## config.mk

```make
export PLATFORM = asap7
export DESIGN_NAME = calc_sequencer
export DESIGN_NICKNAME = d
export VERILOG_FILES = /design/src/rtl/calc_sequencer.sv
export SDC_FILE = /design/constraint.sdc
export NUM_CORES = 1
export LEC_CHECK = 0
export BUFFER_PORTS_ARGS = -buffer_cell BUFx2_ASAP7_75t_R
export CAP_MARGIN = 20
export CORE_MARGIN = 1
export CORE_UTILIZATION = 45
export CORNER = TC
export DETAILED_ROUTE_END_ITERATION = 10
export GPL_TIMING_DRIVEN = 0
export PLACE_DENSITY = 0.69
export SETUP_SLACK_MARGIN = 5.0
export SLEW_MARGIN = 25
export SYNTH_ARGS = -nofsm -noshare
export SYNTH_HDL_FRONTEND = slang
export SYNTH_SLANG_ARGS = --single-unit
export TNS_END_PERCENT = 5
```

## constraint.sdc

```tcl
# times in ps, capacitances in fF
create_clock -name clk -period 300 [get_ports clk]
set_clock_uncertainty 20 [all_clocks]
set_input_delay 30 -clock clk [delete_from_list [all_inputs] [get_ports clk]]
set_output_delay 30 -clock clk [all_outputs]
set_load 2 [all_outputs]
```

## src/rtl/calc_sequencer.sv

```systemverilog
// calc_sequencer: BCD calculator front-end sequencer.
// Collects two BCD operands digit by digit, selects an ALU operation,
// launches the ALU and holds the result for display.
// Optional feature: define CALC_SEQ_TIMEOUT_EN to add an EXEC watchdog
// that moves to ERROR after TIMEOUT_CYCLES cycles without a result.
module calc_sequencer #(
   parameter int NUM_DIGITS     = 4,
   parameter int TIMEOUT_CYCLES = 16
) (
   input  logic                      clk,
   input  logic                      reset,
   input  logic                      ent_pulse,
   input  logic                      clr_pulse,
   input  logic [NUM_DIGITS-1:0]     inc_pulse,
   input  logic                      arith_pulse,
   input  logic                      alu_done,
   input  logic [4*NUM_DIGITS-1:0]   alu_result,
   output logic [4*NUM_DIGITS-1:0]   operand_a,
   output logic [4*NUM_DIGITS-1:0]   operand_b,
   output logic [1:0]                alu_op,
   output logic                      alu_start,
   output logic [4*NUM_DIGITS-1:0]   disp_value,
   output logic [2:0]                state,
   output logic                      err
);

   localparam int W = 4 * NUM_DIGITS;

   localparam logic [1:0] OP_ADD = 2'b00;
   localparam logic [1:0] OP_SUB = 2'b01;
   localparam logic [1:0] OP_MUL = 2'b10;

   typedef enum logic [2:0] {
      S_ENTER_A = 3'd0,
      S_ENTER_B = 3'd1,
      S_SEL_OP  = 3'd2,
      S_EXEC    = 3'd3,
      S_RESULT  = 3'd4,
      S_ERROR   = 3'd5
   } state_t;

   // A zero timeout would make EXEC unreachable in a meaningful way.
   if (TIMEOUT_CYCLES < 1) begin : g_bad_timeout
      $error("calc_sequencer: TIMEOUT_CYCLES must be at least 1");
   end

   // Each selected digit counts 0..9 and wraps with no carry into its neighbour.
   function automatic logic [W-1:0] bcd_digit_inc(input logic [W-1:0]          val,
                                                  input logic [NUM_DIGITS-1:0] sel);
      logic [W-1:0] res;
      res = val;
      for (int i = 0; i < NUM_DIGITS; i++) begin
         if (sel[i]) begin
            if (val[4*i +: 4] >= 4'd9) res[4*i +: 4] = 4'd0;
            else                       res[4*i +: 4] = val[4*i +: 4] + 4'd1;
         end
      end
      return res;
   endfunction

   // Operation select rotates add -> sub -> mul -> add; 11 is never produced.
   function automatic logic [1:0] next_op(input logic [1:0] op);
      logic [1:0] res;
      case (op)
         OP_ADD:  res = OP_SUB;
         OP_SUB:  res = OP_MUL;
         default: res = OP_ADD;
      endcase
      return res;
   endfunction

   state_t         r_state;
   state_t         w_state_nxt;
   logic [W-1:0]   r_operand_a;
   logic [W-1:0]   w_operand_a_nxt;
   logic [W-1:0]   r_operand_b;
   logic [W-1:0]   w_operand_b_nxt;
   logic [W-1:0]   r_result;
   logic [W-1:0]   w_result_nxt;
   logic [1:0]     r_alu_op;
   logic [1:0]     w_alu_op_nxt;
   logic           r_alu_start;
   logic           w_alu_start_nxt;
   logic           w_done_accept;

`ifdef CALC_SEQ_TIMEOUT_EN
   localparam int              CNT_W    = $clog2(TIMEOUT_CYCLES + 1);
   localparam logic [CNT_W-1:0] TMO_LAST = CNT_W'(TIMEOUT_CYCLES - 1);

   logic [CNT_W-1:0] r_tmo_cnt;
   logic [CNT_W-1:0] w_tmo_cnt_nxt;
   logic             r_err;
   logic             w_err_nxt;
`endif

   // The launch cycle's alu_done belongs to a previous operation, so ignore it.
   assign w_done_accept = alu_done && !r_alu_start;

   // State register and all sequencer storage.
   always_ff @(posedge clk or posedge reset) begin
      if (reset) begin
         r_state     <= S_ENTER_A;
         r_operand_a <= '0;
         r_operand_b <= '0;
         r_result    <= '0;
         r_alu_op    <= OP_ADD;
         r_alu_start <= 1'b0;
`ifdef CALC_SEQ_TIMEOUT_EN
         r_tmo_cnt   <= '0;
         r_err       <= 1'b0;
`endif
      end else begin
         r_state     <= w_state_nxt;
         r_operand_a <= w_operand_a_nxt;
         r_operand_b <= w_operand_b_nxt;
         r_result    <= w_result_nxt;
         r_alu_op    <= w_alu_op_nxt;
         r_alu_start <= w_alu_start_nxt;
`ifdef CALC_SEQ_TIMEOUT_EN
         r_tmo_cnt   <= w_tmo_cnt_nxt;
         r_err       <= w_err_nxt;
`endif
      end
   end

   // Next-state and datapath update; clear overrides every other request.
   always_comb begin
      w_state_nxt     = r_state;
      w_operand_a_nxt = r_operand_a;
      w_operand_b_nxt = r_operand_b;
      w_result_nxt    = r_result;
      w_alu_op_nxt    = r_alu_op;
      w_alu_start_nxt = 1'b0;
`ifdef CALC_SEQ_TIMEOUT_EN
      w_tmo_cnt_nxt   = r_tmo_cnt;
      w_err_nxt       = r_err;
`endif
      if (clr_pulse) begin
         w_state_nxt     = S_ENTER_A;
         w_operand_a_nxt = '0;
         w_operand_b_nxt = '0;
         w_result_nxt    = '0;
         w_alu_op_nxt    = OP_ADD;
`ifdef CALC_SEQ_TIMEOUT_EN
         w_tmo_cnt_nxt   = '0;
         w_err_nxt       = 1'b0;
`endif
      end else begin
         case (r_state)
            S_ENTER_A: begin
               w_operand_a_nxt = bcd_digit_inc(r_operand_a, inc_pulse);
               if (ent_pulse) w_state_nxt = S_ENTER_B;
            end
            S_ENTER_B: begin
               w_operand_b_nxt = bcd_digit_inc(r_operand_b, inc_pulse);
               if (ent_pulse) w_state_nxt = S_SEL_OP;
            end
            S_SEL_OP: begin
               if (arith_pulse) w_alu_op_nxt = next_op(r_alu_op);
               if (ent_pulse) begin
                  w_state_nxt     = S_EXEC;
                  w_alu_start_nxt = 1'b1;
`ifdef CALC_SEQ_TIMEOUT_EN
                  w_tmo_cnt_nxt   = '0;
`endif
               end
            end
            S_EXEC: begin
               if (w_done_accept) begin
                  w_result_nxt = alu_result;
                  w_state_nxt  = S_RESULT;
`ifdef CALC_SEQ_TIMEOUT_EN
                  w_tmo_cnt_nxt = '0;
               end else if (r_tmo_cnt == TMO_LAST) begin
                  w_state_nxt   = S_ERROR;
                  w_err_nxt     = 1'b1;
                  w_tmo_cnt_nxt = '0;
               end else begin
                  w_tmo_cnt_nxt = r_tmo_cnt + 1'b1;
`endif
               end
            end
            S_RESULT: begin
               if (ent_pulse) begin
                  w_state_nxt     = S_ENTER_A;
                  w_operand_a_nxt = '0;
                  w_operand_b_nxt = '0;
               end
            end
            S_ERROR: begin
               w_state_nxt = S_ERROR;
            end
            default: begin
               w_state_nxt = S_ENTER_A;
            end
         endcase
      end
   end

   // Display source follows the state with no register in the path.
   always_comb begin
      disp_value = '0;
      case (r_state)
         S_ENTER_A: disp_value = r_operand_a;
         S_ENTER_B: disp_value = r_operand_b;
         S_SEL_OP:  disp_value = {{(W-2){1'b0}}, r_alu_op};
         S_EXEC:    disp_value = r_operand_b;
         S_RESULT:  disp_value = r_result;
         S_ERROR:   disp_value = {NUM_DIGITS{4'hE}};
         default:   disp_value = '0;
      endcase
   end

   assign operand_a = r_operand_a;
   assign operand_b = r_operand_b;
   assign alu_op    = r_alu_op;
   assign alu_start = r_alu_start;
   assign state     = r_state;

`ifdef CALC_SEQ_TIMEOUT_EN
   assign err = r_err;
`else
   assign err = 1'b0;
`endif

endmodule

```

=== Word-level counts from Yosys, hierarchy flattened ===
Index checks and enable logic that the tools add are counted.

* Register bits after elaboration: 54
* Logic and storage cells: 108
* Bits of input ports: 26
* Output and inout port bits: 55

* Add/sub/neg operators: 8
* Mux-type cells: 39
* Reductions and logical operators: 22
* $lt $le $gt $ge: 8
* Eq/ne operators: 19

{| class="wikitable"
|+ Operator list
! kind !! number
|-
| $mux W16 || 6
|-
| $pmux W16 S5 || 1
|-
| $mux W4 || 16
|-
| $pmux W16 S2 || 2
|-
| $ne A3 B3 Y1 const B || 13
|-
| $add A4 B1 Y4 const B || 8
|-
| $ge A4 B4 Y1 const B || 8
|-
| $reduce_and A3 Y1 || 8
|-
| $mux W3 || 6
|-
| $pmux W3 S6 || 1
|-
| $reduce_bool A2 Y1 || 4
|-
| $eq A3 B2 Y1 const B || 2
|-
| $eq A3 B3 Y1 const B || 2
|-
| $mux W2 || 3
|-
| $reduce_bool A3 Y1 || 2
|-
| $reduce_and A5 Y1 || 1
|-
| $pmux W2 S2 || 1
|-
| $reduce_and A2 Y1 || 2
|-
| $eq A3 B1 Y1 const B || 1
|-
| $logic_not A3 Y1 || 1
|-
| $mux W1 || 3
|-
| $eq A2 B1 Y1 const B || 1
|-
| $logic_not A2 Y1 || 1
|-
| $reduce_or A2 Y1 || 1
|-
| other kinds (2) || 2
|}

=== Logic depth before layout (Yosys ltp) ===
Gate-level depths: netlist (run 1).

* Depth after elaboration: 5
* Gate-level depth with buffers: 7
* Gate-level depth less buffers: 5

=== Worst setup path after synthesis (run 1) ===
No wires, ideal clock.

* Kind: register to register
* From: register r_state[0] (netlist: state[0])
* To: register r_operand_b[13] (netlist: operand_b[13])
* Clock period less this slack: 276.0 ps
* Cell stages (with the launch flop): 7
* Arrival time: 237.6 ps
* Path slack: 24.0 ps
* Buffers on the path: 1
* Cell sequence: DFFASRHQNx1 > INVx2 > AND4x1 > OR3x1 > BUFx6f > AND5x1 > OR3x2

* Cells in the longest elaborated chain, start to end: 3
* Elaborated cells on any way between the ends: 8
* Classes of those cells: eq/ne (4); mux (2); reduce/logical (2)

{| class="wikitable"
|+ RTL lines
! what !! line !! source
|-
| start, declared || 72 || <nowiki>state_t r_state;</nowiki>
|-
| start signal, assigned || 113 || <nowiki>r_state <= w_state_nxt;</nowiki>
|-
| $eq A3 B1 Y1 / $eq A3 B3 Y1 (equally long branches) || 149 || <nowiki>case (r_state)</nowiki>
|-
| $ne A3 B3 Y1 (no line), or another cell as far along || n/a ||
|-
| $reduce_and A3 Y1 (no line) / $mux W16 (equally long branches) || n/a ||
|-
| end signal, assigned || 115 || <nowiki>r_operand_b <= w_operand_b_nxt;</nowiki>
|-
| end, declared || 76 || <nowiki>logic [W-1:0] r_operand_b;</nowiki>
|}

Several ways; a longest one is shown, not always the timed one.
A chain may end at the register's enable or synchronous reset.

=== Worst setup path after layout (run 1) ===
* From: register r_state[1] (netlist: state[1])
* To: output disp_value[0]

* Cells in the longest elaborated chain, start to end: 3
* Elaborated cells on any way between the ends: 8
* Classes of those cells: eq/ne (5); mux (1); reduce/logical (2)

{| class="wikitable"
|+ RTL lines
! what !! line !! source
|-
| $eq A3 B2 Y1 / $eq A3 B1 Y1 (equally long branches) || 203 || <nowiki>case (r_state)</nowiki>
|-
| $reduce_or A2 Y1 (no line) || n/a ||
|-
| $pmux W16 S5 * || 203 ||
|-
| end, declared || 22 || <nowiki>output logic [4*NUM_DIGITS-1:0] disp_value,</nowiki>
|}

Every way passes the cells marked *; elsewhere a longest branch is shown, timed or not.

==> results.ini, run 1 <==
[critical_path]
required_ps = 250
crit_path_end_kind = primary output
r2r_end = r_result[0]$_DFFE_PP0P_
reg2regPathDepth = 8
startpoint_type = flip-flop
r2r_setup_slack_ps = -7
cp_max_fo = 7
arrival_ps = 283
r2r-start = state[1]$_DFFE_PP0P_
crit_type = flip-flop to primary output

[drt]
first_pass_iters = 3
drt-vias-per-instance = 7.11
vias = 4806
wl_per_cell_um = 2.04
drc = 0
wl_m3_um = 704
antenna_left = 0
m2Wirelength_um = 480
wirelength_mm = 1.38
wl_m4_um = 146
drt-initial-drc-count = 132

[synthesis]
synth_cell_types = 32
ys_ff_latch = 54
yosysTopAreaCell = DFFASRHQNx1
synth.most_common_cell = INVx1
ys_async_sr_fraction_pct = 100
yosysTopAreaCellShare_pct = 39.3
synth_area_um2 = 52.1
synth_common_cells = INVx1 (60), DFFASRHQNx1 (54), AO21x1 (53)
ys_seq_area_share_pct = 39.3
yosys_warnings = 1
synth.top_cells.by_area = DFFASRHQNx1 (39%), AO21x1 (8.9%), OA211x2 (6.0%)
syn-mean-instance-area_um2 = 0.130
ys.flop_type = DFFASRHQNx1
synthCells = 401

[clock_tree]
clock_path_buffers = 2
cts_max_level = 2
clockRootBuffer = BUFx4
cts_tree = done
clkLatencyLatePin_ps = 60
cts_sinks = 54
numCtsBuffers = 5
clkTransAtPathRegs_ps = 29

[sta]
setup_viol = 23
period_share_pct = 111
finalMaxSlewViolations = 0
fin_crit_ps = 333
tightest_slew_ps = 73.4
relSlewSlack_pct = 77.1
rsz0062_at_grt = true
fmax_ghz = 3.00
hold_viol = 0
setup_ws_ps = -32.8

[placement]
dp_hpwl_mm = 1.01
portBuffers = 78
post_dp_cell_area_um2 = 62.9
gp_congestion = 0.537

[global_route]
grt_overflow = 0
grt_usage_pct = 10.2
m3_usage_pct = 22.0
grt.busiest_layer = M2
grt_use_m4_pct = 2.45
grt_max_degree = 24
grt_pass1_vias = 4349
grt_pass1_wl_mm = 2.15
m2_usage_pct = 22.6

[run]
max_cap_violations = 0

[outcome]
violations = negative setup slack
status = finished with violations

[floorplan]
coreArea_um2 = 113
initial_core_util_pct = 46.3
rows = 39
io_pins = 81
die_y_um = 12.8
dieArea_um2 = 163
die_width_um = 12.8

[final_layout]
final_area_um2 = 69.7
n_antenna_cell = 0
final_layout_size_suffix_gt1_share_pct = 42.6
area_growth_pct = 33.8
post-route-util_pct = 61.9
finalNetCount = 623

[min_path]
hold_path_class = primary input to asynchronous set/reset pin

[power_and_ir_drop]
max-vdd-ir-drop_v = 0.00416
power-per-cell-area_nw_per_um2 = 8500
leakagePower_uw = 0.0586

[worst max-delay path, cell delays in order, from the launching register on]
cell and delay [ps]:
DFFASRHQNx1 66, BUFx6f 24, AND2x4 22, AND2x2 31
AO32x1 34, OR2x2 23, BUFx2 22
[layout make-up]
cell class              instances  area [um2]
well taps                      78        2.27
fillers                       635        42.9
clock buffers                   8       0.962
tie cells                      55        2.41
repair buffers                136        10.8
flip-flops and latches         54        20.5
inverters                      63        2.81
multi-input cells             256        26.4
plain buffers                  26        3.63
[where the power goes]
part | internal (uW) | switching, uW | leakage, uW
logic | 135 | 128 | 0.0493
registers | 168 | 34.8 | 0.00800
clock network | 58.8 | 67.7 | 0.00121
[cell families after synthesis]
group           after synthesis  share of synthesized area, %
flops                        54                          39.3
buf+inv                      89                          10.3
compound gates              132                          27.6
simple gates                124                          22.7
other cells                   2                         0.168
[layout by cell type (no fill, tap or decap)]
cell	count
AND2x2	16
AND2x4	4
AND3x1	12
AND3x2	1
AND4x1	24
AND5x1	9
AO21x1	53
AO21x2	2
AO221x1	1
AO22x1	10
AO22x2	17
AO32x1	9
AOI211x1	1
AOI21x1	5
BUFx10	2
BUFx12f	5
BUFx2	117
BUFx3	21
BUFx4	5
BUFx4f	6
BUFx6f	13
BUFx8	1
DFFASRHQNx1	54
INVx1	59
INVx2	4
NAND2x1	14
NOR2x1	21
NOR2x2	1
OA211x2	27
OA21x2	6
OAI21x1	1
OR2x2	2
OR3x1	11
OR3x2	5
OR4x1	1
OR5x1	3
TIEHIx1	54
TIELOx1	1
[how the worst max path moves through the flow]
stage	startpoint	endpoint	cells after the start
2_1_floorplan	state[0]$_DFFE_PP0P_	operand_b[13]$_DFFE_PP0P_	6
3_3_place_gp	state[0]$_DFFE_PP0P_	disp_value[4]	6
3_5_place_dp	state[0]$_DFFE_PP0P_	disp_value[4]	6
4_1_cts	state[1]$_DFFE_PP0P_	disp_value[4]	7
5_1_grt	state[1]$_DFFE_PP0P_	disp_value[0]	6
6_report	state[1]$_DFFE_PP0P_	disp_value[0]	6
[metrics by stage]
stage | std cells | worst slack (ps) | hold WS (ps) | TNS [ps] | power (uW)
detailed placement | 612 | -16.4 | 31.7 | -117 | 439
global placement | 610 | -17.1 | 33.2 | -118 | 434
floorplan | 454 | 24.0 | 16.4 | 0 | 369
global route | 676 | -40.3 | 4.36 | -697 | 613
finish | 676 | -32.8 | 4.94 | -516 | 593
CTS | 675 | -29.5 | 4.45 | -453 | 588
[state kept, by name, indices dropped and copies added, names as in the netlist]
name,count
state,3
alu_op,2
operand_a,16
r_result,16
operand_b,16
alu_start,1
[routing by layer]
layer  vias to the layer above  part of all wire, %
M7                           -                    0
M6                           0                    0
M5                           0                  3.3
M4                          72                   11
M3                         377                   51
M2                        2587                   35
M1                        1770                    -
[what timing repair did]
action                                  4_1_cts  5_1_grt
endpoints found under the hold margin        33        0
cloned                                        0        1
gates resized for setup                      47       11
hold buffers                                 46        0
setup buffers                                 9        0
pin swaps                                     5        3
endpoints found under the setup margin       24       50
No activity file was read; power rests on OpenSTA's default activity.
==> inputs of run 2 (changes only) <==
--- a/config.mk
+++ b/config.mk
@@ -7,6 +7,7 @@
 export LEC_CHECK = 0
 export BUFFER_PORTS_ARGS = -buffer_cell BUFx2_ASAP7_75t_R
 export CAP_MARGIN = 20
+export CORE_ASPECT_RATIO = 0.5
 export CORE_MARGIN = 1
 export CORE_UTILIZATION = 45
 export CORNER = TC
==> run 2 against run 1 <==
Against the previous run:
- the flow still finishes with violations (negative setup slack)
- worst setup slack improved by 2.7 ps
- cell count is 3.1% lower
- sequential share of layout area is 0.086 points lower
- critical path type unchanged
- clock-buffer cell count down 2
- critical path depth increased by 1
- critical endpoint is now disp_value[12]
- die area is 1.6% higher
- largest power group unchanged
- worst hold slack worse by 1.4 ps
- maximum frequency rose by 0.82%
- power is 1.9% lower
- design area grew 0.29%
==> results.ini, run 2 (synthesized netlist as in run 1, its figures left out) <==
[critical_path]
startpoint_type = flip-flop
required_ps = 250
arrival_ps = 280
crit_path_end_kind = primary output
reg2regPathDepth = 8
cp_max_fo = 5
crit_type = flip-flop to primary output

[power_and_ir_drop]
power-per-cell-area_nw_per_um2 = 8320
max-vdd-ir-drop_v = 0.00309
leakagePower_uw = 0.0609

[final_layout]
fillers = 625
final_cell_mix = BUFx2 (115), INVx1 (58), DFFASRHQNx1 (54), TIEHIx1 (54), AO21x1 (53)
final_layout_size_suffix_gt1_share_pct = 42.8
layout.cells.non_filler = 655
area_growth_pct = 34.2
multiInputGateArea_um2 = 26.5
finalNetCount = 628
final_area_um2 = 69.9
n_antenna_cell = 0
ff_latch_area_um2 = 20.5
layout_commonest_cell = BUFx2

[placement]
dp_hpwl_um = 995
dp_cells = 588
post_dp_cell_area_um2 = 62.2
gp_congestion = 0.587
portBuffers = 78

[sta]
relSlewSlack_pct = 72.2
setup_ws_ps = -30.1
period_share_pct = 110
setup_viol = 37
fin_crit_ps = 330
hold_viol = 0
fmax_ghz = 3.03
tightest_slew_ps = 89.1
finalMaxSlewViolations = 0
rsz0062_at_grt = true

[floorplan]
dieArea_um2 = 165
initial_core_util_pct = 47.1
die_width_um = 17.2
coreArea_um2 = 111
io_pins = 81
rows = 27
die_y_um = 9.61

[global_route]
grt_max_degree = 22
grt_pass1_wl_mm = 2.13
grt_usage_pct = 10.1
grt_pass1_vias = 4222
grt_overflow = 0

[drt]
wl_per_cell_um = 2.09
antenna_left = 0
vias = 4832
drt-initial-drc-count = 109
drt-vias-per-instance = 7.38
drc = 0
first_pass_iters = 4
wirelength_mm = 1.37

[outcome]
violations = negative setup slack
status = finished with violations

[clock_tree]
clock_path_buffers = 2
cts_max_level = 2
cts_sinks = 54
clkTransAtPathRegs_ps = 27
numCtsBuffers = 5
clockRootBuffer = BUFx4
clkLatencyLatePin_ps = 60
cts_tree = done

[min_path]
hold_path_class = primary input to flip-flop
holdPathStages = 4

[run]
max_cap_violations = 0

## run 2: critical path, stage by stage (launching register included)
cell	delay, ps
DFFASRHQNx1	64
BUFx6f	25
AND2x4	23
BUFx12f	19
BUFx12f	18
AO22x1	25
AO22x1	26
BUFx3	20
## run 2: per-layer routing
| metal | global-route usage [%] | wire, um | part of all wire (%) | up-vias |
|---|---|---|---|---|
| M7 | 0 | 0 | 0 | - |
| M6 | 0 | 1 | 0.073 | 0 |
| M5 | 2.48 | 48 | 3.5 | 2 |
| M4 | 2.93 | 161 | 12 | 60 |
| M3 | 19.0 | 617 | 45 | 363 |
| M2 | 25.0 | 539 | 39 | 2629 |
| M1 | - | - | - | 1778 |
## run 2: final cells by class
class,instances,share of cell area [%]
plain buffers,26,5.59
clock buffers,6,0.980
inverters,63,4.07
multi-input cells,256,37.9
flip-flops and latches,54,29.3
well taps,54,2.25
tie cells,55,3.44
repair buffers,141,16.5
## run 2: final timing paths
check	slack [ps]	startpoint	endpoint
min in group asynchronous	15	reset	operand_b[13]$_DFFE_PP0P_
max	-30	state[1]$_DFFE_PP0P_	disp_value[12]
max in group asynchronous	144	reset	operand_b[10]$_DFFE_PP0P_
min reg2reg	49	r_result[13]$_DFFE_PP0P_	r_result[13]$_DFFE_PP0P_
min	4	alu_done	state[1]$_DFFE_PP0P_
max reg2reg	-13	state[0]$_DFFE_PP0P_	r_result[0]$_DFFE_PP0P_
## run 2: repair_timing
item | CTS | global route
pin swaps | 8 | 20
gates cloned | 1 | 0
setup buffers | 14 | 0
endpoints found under the setup margin | 27 | 62
resized for setup | 64 | 13
hold buffers | 46 | 0
hold endpoints to repair | 37 | 0
## run 2: metrics by stage
step	hold WS (ps)	power (uW)	setup WS [ps]	utilization, %	TNS [ps]
after floorplan	16.4	369	24.0	-	0
after global placement	33.2	436	-15.1	55.8	-108
after detailed placement	33.2	439	-16.2	56.2	-119
after CTS	2.06	577	-28.1	62.7	-531
after global routing	3.91	600	-35.0	63.2	-762
final	3.52	582	-30.1	63.2	-544
## run 2: power breakdown
group	switching, uW	total (uW)	internal (uW)
Clock	66.2	108	41.8
Combinational	129	270	141
Sequential	35.7	204	168
Total	231	582	351
